File: src/rtl/dvs_aer_rx_fifo.sv
// DVS AER receiver: 4-phase req/ack handshake, Y/X address pairing,
// microsecond timestamping and a first-word fall-through event FIFO.
//
// Ports:
//   clk, rst_n          clock, synchronous active-low reset
//   aer, xsel, req      asynchronous sender bus, address select, request
//   ack                 registered acknowledge (high in CAPTURE/ACK_HOLD)
//   ev_valid, ev_ready  FIFO head handshake
//   ev_x/ev_y/ev_ts/ev_pol  FIFO head event fields
//   fifo_level          stored event count
//   drop_count          saturating count of discarded X events
//   timeout_err         one-cycle pulse when req is held too long
module dvs_aer_rx_fifo #(
  parameter int AER_WIDTH      = 10,
  parameter int X_BITS         = 9,
  parameter int Y_BITS         = 8,
  parameter int TS_BITS        = 32,
  parameter int CLKS_PER_US    = 10,
  parameter int SETUP_CYCLES   = 3,
  parameter int TIMEOUT_CYCLES = 1024,
  parameter int FIFO_DEPTH     = 8
) (
  input  logic                          clk,
  input  logic                          rst_n,
  input  logic [AER_WIDTH-1:0]          aer,
  input  logic                          xsel,
  input  logic                          req,
  output logic                          ack,
  output logic                          ev_valid,
  input  logic                          ev_ready,
  output logic [X_BITS-1:0]             ev_x,
  output logic [Y_BITS-1:0]             ev_y,
  output logic [TS_BITS-1:0]            ev_ts,
  output logic                          ev_pol,
  output logic [$clog2(FIFO_DEPTH):0]   fifo_level,
  output logic [15:0]                   drop_count,
  output logic                          timeout_err
);

  localparam int AW = $clog2(FIFO_DEPTH);
  localparam int LW = AW + 1;
  localparam int EW = X_BITS + 1 + Y_BITS + TS_BITS;
  localparam int SW = $clog2(SETUP_CYCLES + 1) + 1;
  localparam int TW = $clog2(TIMEOUT_CYCLES) + 1;
  localparam int PW = $clog2(CLKS_PER_US) + 1;

  localparam logic [SW-1:0] SETUP_LAST = SW'(SETUP_CYCLES - 1);
  localparam logic [TW-1:0] TO_LAST    = TW'(TIMEOUT_CYCLES - 1);
  localparam logic [PW-1:0] PRE_LAST   = PW'(CLKS_PER_US - 1);
  localparam logic [LW-1:0] FULL_LVL   = LW'(FIFO_DEPTH);

  if (X_BITS + 1 > AER_WIDTH || Y_BITS > AER_WIDTH) begin : g_bad_width
    $error("dvs_aer_rx_fifo: address widths exceed AER_WIDTH");
  end
  if (FIFO_DEPTH < 2 || (FIFO_DEPTH & (FIFO_DEPTH - 1)) != 0) begin : g_bad_depth
    $error("dvs_aer_rx_fifo: FIFO_DEPTH must be a power of 2, >= 2");
  end
  if (CLKS_PER_US < 1 || TIMEOUT_CYCLES < 1 || SETUP_CYCLES < 0) begin : g_bad_timing
    $error("dvs_aer_rx_fifo: illegal timing parameter");
  end

  typedef enum logic [2:0] {
    S_IDLE,
    S_SETUP,
    S_CAPTURE,
    S_ACK_HOLD,
    S_RECOVER
  } state_t;

  logic [AER_WIDTH-1:0] aer_m, aer_s;
  logic                 xsel_m, xsel_s;
  logic                 req_m, req_s;

  always_ff @(posedge clk) begin
    if (!rst_n) begin
      aer_m  <= '0;
      aer_s  <= '0;
      xsel_m <= 1'b0;
      xsel_s <= 1'b0;
      req_m  <= 1'b0;
      req_s  <= 1'b0;
    end else begin
      aer_m  <= aer;
      aer_s  <= aer_m;
      xsel_m <= xsel;
      xsel_s <= xsel_m;
      req_m  <= req;
      req_s  <= req_m;
    end
  end

  logic [PW-1:0]      presc;
  logic [TS_BITS-1:0] us_cnt;

  always_ff @(posedge clk) begin
    if (!rst_n) begin
      presc  <= '0;
      us_cnt <= '0;
    end else if (presc == PRE_LAST) begin
      presc  <= '0;
      us_cnt <= us_cnt + 1'b1;
    end else begin
      presc  <= presc + 1'b1;
    end
  end

  state_t             state;
  logic [SW-1:0]      setup_cnt;
  logic [TW-1:0]      to_cnt;
  logic [Y_BITS-1:0]  y_reg;
  logic [TS_BITS-1:0] ts_reg;
  logic               y_valid;

  logic [AW:0]   wr_ptr, rd_ptr;
  logic [LW-1:0] level;
  logic          full, pop, push, cap_x, drop;

  assign level      = wr_ptr - rd_ptr;
  assign full       = (level == FULL_LVL);
  assign ev_valid   = (level != '0);
  assign fifo_level = level;
  assign pop        = ev_valid & ev_ready;

  // A full FIFO still accepts an X event when the head leaves this cycle.
  assign cap_x = (state == S_CAPTURE) & xsel_s;
  assign push  = cap_x & y_valid & (~full | pop);
  assign drop  = cap_x & ~push;

  always_ff @(posedge clk) begin
    if (!rst_n) begin
      state       <= S_IDLE;
      ack         <= 1'b0;
      timeout_err <= 1'b0;
      setup_cnt   <= '0;
      to_cnt      <= '0;
      y_reg       <= '0;
      ts_reg      <= '0;
      y_valid     <= 1'b0;
      drop_count  <= '0;
    end else begin
      timeout_err <= 1'b0;
      if (drop && drop_count != '1)
        drop_count <= drop_count + 1'b1;
      unique case (state)
        S_IDLE: begin
          if (req_s) begin
            if (SETUP_CYCLES == 0) begin
              state <= S_CAPTURE;
              ack   <= 1'b1;
            end else begin
              state     <= S_SETUP;
              setup_cnt <= '0;
            end
          end
        end
        S_SETUP: begin
          if (setup_cnt == SETUP_LAST) begin
            state <= S_CAPTURE;
            ack   <= 1'b1;
          end else begin
            setup_cnt <= setup_cnt + 1'b1;
          end
        end
        S_CAPTURE: begin
          state  <= S_ACK_HOLD;
          to_cnt <= '0;
          if (!xsel_s) begin
            y_reg   <= aer_s[Y_BITS-1:0];
            ts_reg  <= us_cnt;
            y_valid <= 1'b1;
          end
        end
        S_ACK_HOLD: begin
          if (!req_s) begin
            state <= S_IDLE;
            ack   <= 1'b0;
          end else if (to_cnt == TO_LAST) begin
            state       <= S_RECOVER;
            ack         <= 1'b0;
            timeout_err <= 1'b1;
            y_valid     <= 1'b0;
          end else begin
            to_cnt <= to_cnt + 1'b1;
          end
        end
        S_RECOVER: begin
          if (!req_s)
            state <= S_IDLE;
        end
        default: begin
          state <= S_IDLE;
          ack   <= 1'b0;
        end
      endcase
    end
  end

  logic [EW-1:0] mem [FIFO_DEPTH];

  always_ff @(posedge clk) begin
    if (!rst_n) begin
      wr_ptr <= '0;
      rd_ptr <= '0;
      for (int i = 0; i < FIFO_DEPTH; i++)
        mem[i] <= '0;
    end else begin
      if (push) begin
        mem[wr_ptr[AW-1:0]] <= {aer_s[X_BITS:1], aer_s[0], y_reg, ts_reg};
        wr_ptr <= wr_ptr + 1'b1;
      end
      if (pop)
        rd_ptr <= rd_ptr + 1'b1;
    end
  end

  // Head slot keeps its last contents once drained, so outputs stay stable.
  assign {ev_x, ev_pol, ev_y, ev_ts} = mem[rd_ptr[AW-1:0]];

endmodule

File: config.mk
export PLATFORM = asap7
export DESIGN_NAME = dvs_aer_rx_fifo
export DESIGN_NICKNAME = d
export VERILOG_FILES = /design/src/rtl/dvs_aer_rx_fifo.sv
export SDC_FILE = /design/constraint.sdc
export NUM_CORES = 1
export LEC_CHECK = 0
export ABC_AREA = 1
export BUFFER_PORTS_ARGS = -buffer_cell BUFx2_ASAP7_75t_R
export CELL_PAD_IN_SITES_DETAIL_PLACEMENT = 1
export CELL_PAD_IN_SITES_GLOBAL_PLACEMENT = 1
export CORE_UTILIZATION = 45
export CORNER = TC
export CTS_CLUSTER_DIAMETER = 8
export DETAILED_ROUTE_END_ITERATION = 8
export PLACE_DENSITY_LB_ADDON = 0.1
export SETUP_SLACK_MARGIN = 15.0
export SYNTH_ARGS = -nofsm -noshare
export SYNTH_HDL_FRONTEND = slang
export SYNTH_SLANG_ARGS = --single-unit
File: constraint.sdc
# times in ps, capacitances in fF
create_clock -name clk -period 990 [get_ports clk]
set_input_delay 99 -clock clk [delete_from_list [all_inputs] [get_ports clk]]
set_output_delay 99 -clock clk [all_outputs]
set_load 2 [all_outputs]
==> impl_metrics.toml, run 1 <==
[cts]
cts.clk_slew.worst_paths_ps = 16
cts_hold_buf = 0
postCtsSetupRepairBufs = 0
cts_root_buf = "BUFx8"
cts_sinks = 548
clk_latency_ps = 96
clockBufferDepth = 3
numCtsBuffers = 38
cts_tree = "done"
htree_levels = 2
cts.repair.resized = 0

[yosys]
yosys_register_bits = 548
ys_top_cells_by_area = "DFFHQNx1, OAI22x1, AO21x1"
synth_top_cell_by_area = "DFFHQNx1"
yosys_warnings = 1
netlist_area_um2 = 358
synthFlopType = "DFFHQNx1"
synthTopCellsByCount = "DFFHQNx1, AO21x1, OAI22x1, NAND2x1, BUFx2"
yosysMostFrequentCell = "DFFHQNx1"
async_flop_share_pct = 0
avgSynthCellArea_um2 = 0.143
yosysSeqAreaShare_pct = 44.6
synth_cell_types = 36
synth_top_cell_area_share_pct = 44.6
synth_cells = 2514
synth.net_count = 2530

[detailed_routing]
wire_per_inst_um = 3.17
routed_wl_um = 8600
antenna_left = 0
drtIter0Drc = 535
drc = 0
dr_total_vias = 23400
vias_per_cell = 8.63
drt_pass1_iterations = 4

[critical_path]
critPathMaxFanout = 69
slowest_delay_ps = 122
crit_slowest_cell = "DFFHQNx3"
arrival_ps = 574
cp-end-kind = "output pin"
crit_family = "buffers and inverters"
crit_top_cell = "AO21x1"
worst-setup-path-type = "flop to output pin"
critPathBufInv = 3
crit_required_ps = 891
cp-start-kind = "flop"
worstPathCellList = "INVx3 -> BUFx3 -> AO21x1 -> AO21x1 -> AO21x1 -> NAND2x1 -> BUFx2"

[power]
leakage_nw = 320
ir_drop_v = 0.00168
power_density_mw_per_mm2 = 4750
total_power_mw = 1.76

[layout]
final_nets = 2437
drive_gt1_share_pct = 14.6
syn2layout_area_growth_pct = 3.39
largest_register_ffs = 400
final_cells = 2710
fillCellCount = 4637
diodes = 0
final_area_um2 = 370

[grt]
m4_usage_pct = 2.02
grt_use_m3_pct = 22.6
grt_max_degree = 187
grt_overflow = 0
grt_pass1_wl_um = 12900
grt_pass1_vias = 21800
grt-busiest-layer = "M2"
grtUsagem2_pct = 27.6
grtUsageTotal_pct = 11.1

[sta]
fin_tns_setup_ps = 0
tightest_slew_ps = 271
maxSlewHeadroom_pct = 15.2
finalHoldViolCount = 0
fin_crit_ps = 673
rsz0062_at_grt = "false"
setup_viol = 0
skew_ps = 10.0
min_period_over_period_pct = 67.9
final.setup.worst_slack_ps = 317
finalMaxSlewViolations = 0
timing.fmax_mhz = 1490

[placement]
gp_congestion = 0.539
place_area_um2 = 352
port_buffers = 87
dp_hpwl_um = 4710
placedCellCount = 2641
post-place-ws_ps = 437

[floorplanning]
die-area_um2 = 913
die_w_um = 30.2
io_pins = 88
rows = 104
die_h_um = 30.2
start_util_pct = 45.3
core-area_um2 = 792

[flow_run]
cap_violations = 0

[status]
outcome = "finished clean"

[hold_path]
hp-class = "input port to flop"
[layout make-up]
class	instances	area, µm²	area share (%)
Sequential cell	548	160	43.2
Timing Repair Buffer	118	9.75	2.63
Tap cell	261	7.61	2.05
Inverter	166	7.48	2.02
Multi-Input combinational cell	1549	168	45.2
Clock buffer	52	14.6	3.93
Clock inverter	16	3.56	0.960
[final timing paths]
check	slack, ps	start	end	cells past startpoint
worst max-delay path	317	flop	ev_ts[1]	7
worst max register to register	424	wr_ptr[0]	mem[5][49]	10
worst min-delay path	22	aer[5]	aer_m[5]	2
worst min register to register	41	aer_m[3]	aer_s[3]	1
[per-layer routing]
metal | part of all wire [%] | wire (µm)
M7 | 0 | 0
M6 | 0 | 0
M5 | 1.3 | 115
M4 | 7.0 | 606
M3 | 49 | 4190
M2 | 43 | 3690
[logic make-up after synthesis]
| logic type | after synthesis | share of synthesized area [%] |
|---|---|---|
| compound gates | 1068 | 33.3 |
| flops | 548 | 44.6 |
| simple gates | 443 | 11.7 |
| buf+inv | 417 | 8.65 |
| xor+xnor | 37 | 1.66 |
| fa+ha+maj | 1 | 0.0570 |
[where the power goes]
| group | internal (mW) | total (mW) | leakage, nW | switching [mW] |
|---|---|---|---|---|
| clock network | 0.322 | 0.588 | 25.4 | 0.266 |
| registers | 0.679 | 0.725 | 120 | 0.0451 |
| logic | 0.197 | 0.446 | 175 | 0.248 |
[per-stage QoR]
step	util, %	hold slack [ps]
finish	46.8	21.6
global route	46.8	13.2
CTS	46.7	14.3
detailed placement	44.5	50.1
global placement	44.5	49.2
floorplan	-	48.9
[cells in the final DEF (no fill, tap or decap), types with 3 or more instances in the layout]
cell          instances
NAND2x2               4
OAI21x1              85
INVx3                 3
AND2x2               48
OA21x2               15
NAND2x1             205
INVx2                 5
OR4x1                 7
XNOR2x2               4
BUFx24                3
OA211x2              41
NOR3x1                8
BUFx8                 5
OR2x2                 4
OR3x1                12
INVx5                 3
XOR2x2               31
BUFx3                25
NOR2x2                4
BUFx6f                4
CKINVDCx5p33          3
AO21x1              526
BUFx4f                5
OAI22x1             350
BUFx10                4
BUFx16f              36
AOI211x1              3
NAND3x1              28
AOI21x1              39
NOR2x1               81
DFFHQNx1            545
AO21x2                7
INVx1               157
AND3x1               40
BUFx2                88
Power figures use the tool's default switching activity.
==> run 2: changes to the inputs <==
clock period = 600 ps   (was 990 ps; I/O delays follow)
==> run 2 against run 1 <==
Compared with the run above:
- sequential share of layout area shrank 0.58 points
- critical endpoint is now ev_ts[26]
- sequential cell count stayed put
- combinational power rose by 67%
- highest routed layer unchanged
- critical path type unchanged
- final area rose by 1.4%
- critical path depth stayed put
- utilization grew 0.64 points
- clock skew fell by 0.15 ps
- die area unchanged
- non-clock buffer count is 43 higher
==> impl_metrics.toml, run 2 (same netlist as run 1, synthesis figures left out) <==
[status]
outcome = "finished clean"

[hold_path]
hp-start = "aer[6]"
holdPathStages = 4
hp-class = "input port to flop"
hold-path-endpoint = "aer_m[6]"

[placement]
port_buffers = 87
place_area_um2 = 355
dp_hpwl_um = 5160
gp_congestion = 0.549
placedCellCount = 2660

[cts]
cts_tree = "done"
cts.clk_slew.worst_paths_ps = 17
cts_sinks = 548
numCtsBuffers = 39
clockBufferDepth = 3
cts_root_buf = "BUFx8"
postCtsSetupRepairBufs = 0
htree_levels = 2
clk_latency_ps = 97

[sta]
maxSlewHeadroom_pct = 25.2
setup_viol = 0
finalHoldViolCount = 0
rsz0062_at_grt = "false"
finalMaxSlewViolations = 0
skew_ps = 9.85
tightest_slew_ps = 239
timing.fmax_mhz = 1930
fin_tns_setup_ps = 0
min_period_over_period_pct = 86.4
fin_crit_ps = 519

[layout]
drive_gt1_share_pct = 16.1
layout_commonest_cell = "DFFHQNx1"
final_area_um2 = 376
largest_register_ffs = 400
syn2layout_area_growth_pct = 4.81
final_cells = 2754
mostFrequentLayoutCells = "DFFHQNx1, AO21x1, OAI22x1"
final_nets = 2481
diodes = 0

[critical_path]
crit_slowest_cell = "DFFHQNx3"
cp-end-kind = "output pin"
slowest_delay_ps = 92
cp-start-kind = "flop"
worst-setup-path-type = "flop to output pin"
arrival_ps = 459
worst-r2r-setup-slack_ps = 103
crit_top_cell = "AO21x1"
worstPathCellList = "INVx4 -> BUFx6f -> AO21x1 -> AO21x1 -> AO21x1 -> NAND2x1 -> BUFx2"
critPathMaxFanout = 47
r2r_cells = 10
r2r-end = "mem[3][25]"
crit_required_ps = 540
reg2reg_from = "wr_ptr[0]"

[detailed_routing]
drtIter0Drc = 500
dr_total_vias = 23700
antenna_left = 0
vias_per_cell = 8.61
drt_pass1_iterations = 4
routed_wl_um = 8710
wire_per_inst_um = 3.16
drc = 0

[grt]
grt_max_degree = 101
grtUsageTotal_pct = 11.1
grt_pass1_wl_um = 13000
grt_overflow = 0
grt_pass1_vias = 21700

[floorplanning]
core-area_um2 = 792
die-area_um2 = 913
io_pins = 88
die_w_um = 30.2
start_util_pct = 45.3
rows = 104
die_h_um = 30.2

[power]
power_density_mw_per_mm2 = 7790
leakage_nw = 327
ir_drop_v = 0.00339

[flow_run]
cap_violations = 0
-- run 2: changes by cell type in the layout (fill, tap and decap cells not counted), sizes merged --
cell,change
INV,+5
BUF,+37
CKINVDC,+2
-- run 2: through the flow --
stage	hold WS, ps	util [%]	power [mW]	setup WS, ps
finish	13.2	47.4	2.93	81.3
global route	8.72	47.4	3.01	71.6
CTS	9.20	47.4	2.94	91.3
detailed placement	49.7	44.8	1.97	119
global placement	49.1	44.8	1.97	127
floorplan	48.9	-	1.83	233
-- run 2: worst max-delay path, delay by kind of cell (launching register included) --
family	cells	cell delay [ps]
compound gates	3	88
buf+inv	3	121
flops	1	92
simple gates	1	15
-- run 2: cell type report --
type	count	area, µm²
Inverter	166	7.48
Sequential cell	548	160
Timing Repair Buffer	161	14.0
Clock inverter	23	4.86
Fill cell	4715	416
Tap cell	261	7.61
Multi-Input combinational cell	1549	168
Clock buffer	46	14.1
-- run 2: metal layers --
| layer | vias up | GRT usage, % | wire length (µm) |
|---|---|---|---|
| M7 | - | 0 | 0 |
| M6 | 0 | 0 | 0 |
| M5 | 0 | 1.54 | 138 |
| M4 | 121 | 1.80 | 585 |
| M3 | 1093 | 22.6 | 4240 |
| M2 | 13900 | 28.1 | 3750 |
| M1 | 8618 | - | - |
-- run 2: how the worst max path moves through the flow --
stage / slack, ps / start / endpoint
after global routing: 72 / flop / ev_ts[26]
after floorplan: 233 / rd_ptr[0] / drop_count[9]
after detailed placement: 119 / wr_ptr[0] / mem[3][25]
final: 81 / flop / ev_ts[26]
after CTS: 91 / flop / ev_ts[2]
after global placement: 127 / wr_ptr[0] / mem[3][24]
-- run 2: power breakdown --
| group | internal (mW) | switching [mW] | total (mW) |
|---|---|---|---|
| clock | 0.534 | 0.459 | 0.992 |
| sequential | 1.12 | 0.0683 | 1.19 |
| combinational | 0.328 | 0.418 | 0.746 |
| total | 1.98 | 0.945 | 2.93 |
-- run 2: repair_timing --
item	4_1_cts	5_1_grt
gates resized for setup	0	0
hold endpoints to repair	13	0
hold buffers	25	0
==> run 3: changes to the inputs <==
CAP_MARGIN = 15   (was not set)
SKIP_LAST_GASP = 1   (was not set)
clock period = 430 ps   (was 600 ps; I/O delays follow)
==> run 3 against run 2 <==
Compared with the run above:
- clock skew increased by 0.96 ps
- worst setup slack got worse by 66 ps
- routed wire length increased by 0.47%
- cell count increased by 2.2%
- sequential cell count unchanged
- register-to-register slack got worse by 80 ps
- sequential power increased by 39%
- global-route usage increased by 0.053 points
- count of clock-buffer cells in the layout increased by 2
- combinational power increased by 62%
==> impl_metrics.toml, run 3 (same netlist as run 1, synthesis figures left out) <==
[status]
outcome = "finished clean"

[placement]
post-place-ws_ps = 30.6
port_buffers = 87
dp_hpwl_um = 5120
gp_congestion = 0.558
place_area_um2 = 359

[detailed_routing]
drc = 0
vias_per_cell = 8.40
antenna_left = 0
dr_total_vias = 23600
routed_wl_um = 8750
wire_per_inst_um = 3.11
drt_pass1_iterations = 4
drtIter0Drc = 459

[cts]
cts.clk_slew.worst_paths_ps = 17
cts_sinks = 548
cts_tree = "done"
htree_levels = 2
cts_root_buf = "BUFx8"
clockBufferDepth = 3
clk_latency_ps = 97
numCtsBuffers = 37

[sta]
tightest_slew_ps = 185
final.setup.worst_slack_ps = 15.6
finalMaxSlewViolations = 0
rsz0062_at_grt = "true"
fin_tns_setup_ps = 0
fin_crit_ps = 414
finalHoldViolCount = 0
setup_viol = 0
timing.fmax_mhz = 2410
min_period_over_period_pct = 96.4
maxSlewHeadroom_pct = 42.1
skew_ps = 10.8

[hold_path]
hp-class = "input port to flop"

[floorplanning]
rows = 104
die_h_um = 30.2
core-area_um2 = 792
die-area_um2 = 913
start_util_pct = 45.3
die_w_um = 30.2
io_pins = 88

[power]
leakage_nw = 350
ir_drop_v = 0.00327
power_density_mw_per_mm2 = 10800

[critical_path]
cp-start-kind = "flop"
arrival_ps = 371
crit_required_ps = 387
worst-setup-path-type = "flop to output pin"
cp-end-kind = "output pin"
critPathMaxFanout = 30

[layout]
layout_commonest_cell = "DFFHQNx1"
diodes = 0
final_area_um2 = 385
syn2layout_area_growth_pct = 7.53
drive_gt1_share_pct = 18.2
final_nets = 2541
fillCellCount = 4696
largest_register_ffs = 400
mostFrequentLayoutCells = "DFFHQNx1, AO21x1, OAI22x1"

[grt]
grt_pass1_vias = 22000
grtUsageTotal_pct = 11.2
grt_pass1_wl_um = 13000
grt_overflow = 0
grt_max_degree = 92

[flow_run]
cap_violations = 0
-- run 3: path summary, 6_finish.rpt --
| kind | startpoint | depth (start not counted) | to | slack (ps) |
|---|---|---|---|---|
| max | flop | 8 | ev_y[6] | 16 |
| min | rst_n | 3 | rd_ptr[3] | 13 |
| max reg2reg | rd_ptr[0] | 12 | mem[4][38] | 23 |
| min reg2reg | req_m | 1 | req_s | 42 |
-- run 3: metal layers --
layer	routed length (µm)	GRT usage, %
M2	3790	28.3
M6	0	0
M4	573	1.92
M3	4270	22.8
M5	120	1.28
M7	0	0
-- run 3: report_power, final --
part	total [mW]	switching, mW	internal (mW)	leakage (nW)
Sequential	1.65	0.0876	1.56	120
Clock	1.29	0.625	0.661	23.4
Combinational	1.21	0.650	0.563	206
-- run 3: what timing repair did --
item,CTS,global route
endpoints found under the hold margin,19,0
resized for setup,40,14
setup buffers,11,5
cloned,8,3
setup endpoints to repair,50,157
hold buffers,38,0
pin swaps,0,7
-- run 3: final cells by class --
class	instances	area, µm²	area share (%)
Clock buffer	48	12.8	3.33
Clock inverter	19	4.71	1.22
Inverter	166	7.61	1.98
Multi-Input combinational cell	1549	168	43.5
Sequential cell	548	160	41.5
Tap cell	261	7.61	1.98
Timing Repair Buffer	221	24.7	6.41
Timing Repair inverter	2	0.204	0.0530
-- run 3: stage by stage --
stage	hold slack (ps)	power [mW]	cells	util [%]
floorplan	48.9	2.55	2514	-
global placement	49.3	2.77	2682	45.3
detailed placement	49.6	2.77	2682	45.3
CTS	6.01	4.14	2806	48.4
global route	8.15	4.26	2814	48.7
finish	12.5	4.15	2814	48.7
-- run 3: critical path: stages (launching register included) --
cell and delay [ps]:
DFFHQNx3 67, BUFx12f 24, INVx8 16, BUFx6f 34
AO21x1 32, AO21x1 22, AO21x1 22, NAND2x1 16
BUFx2 23
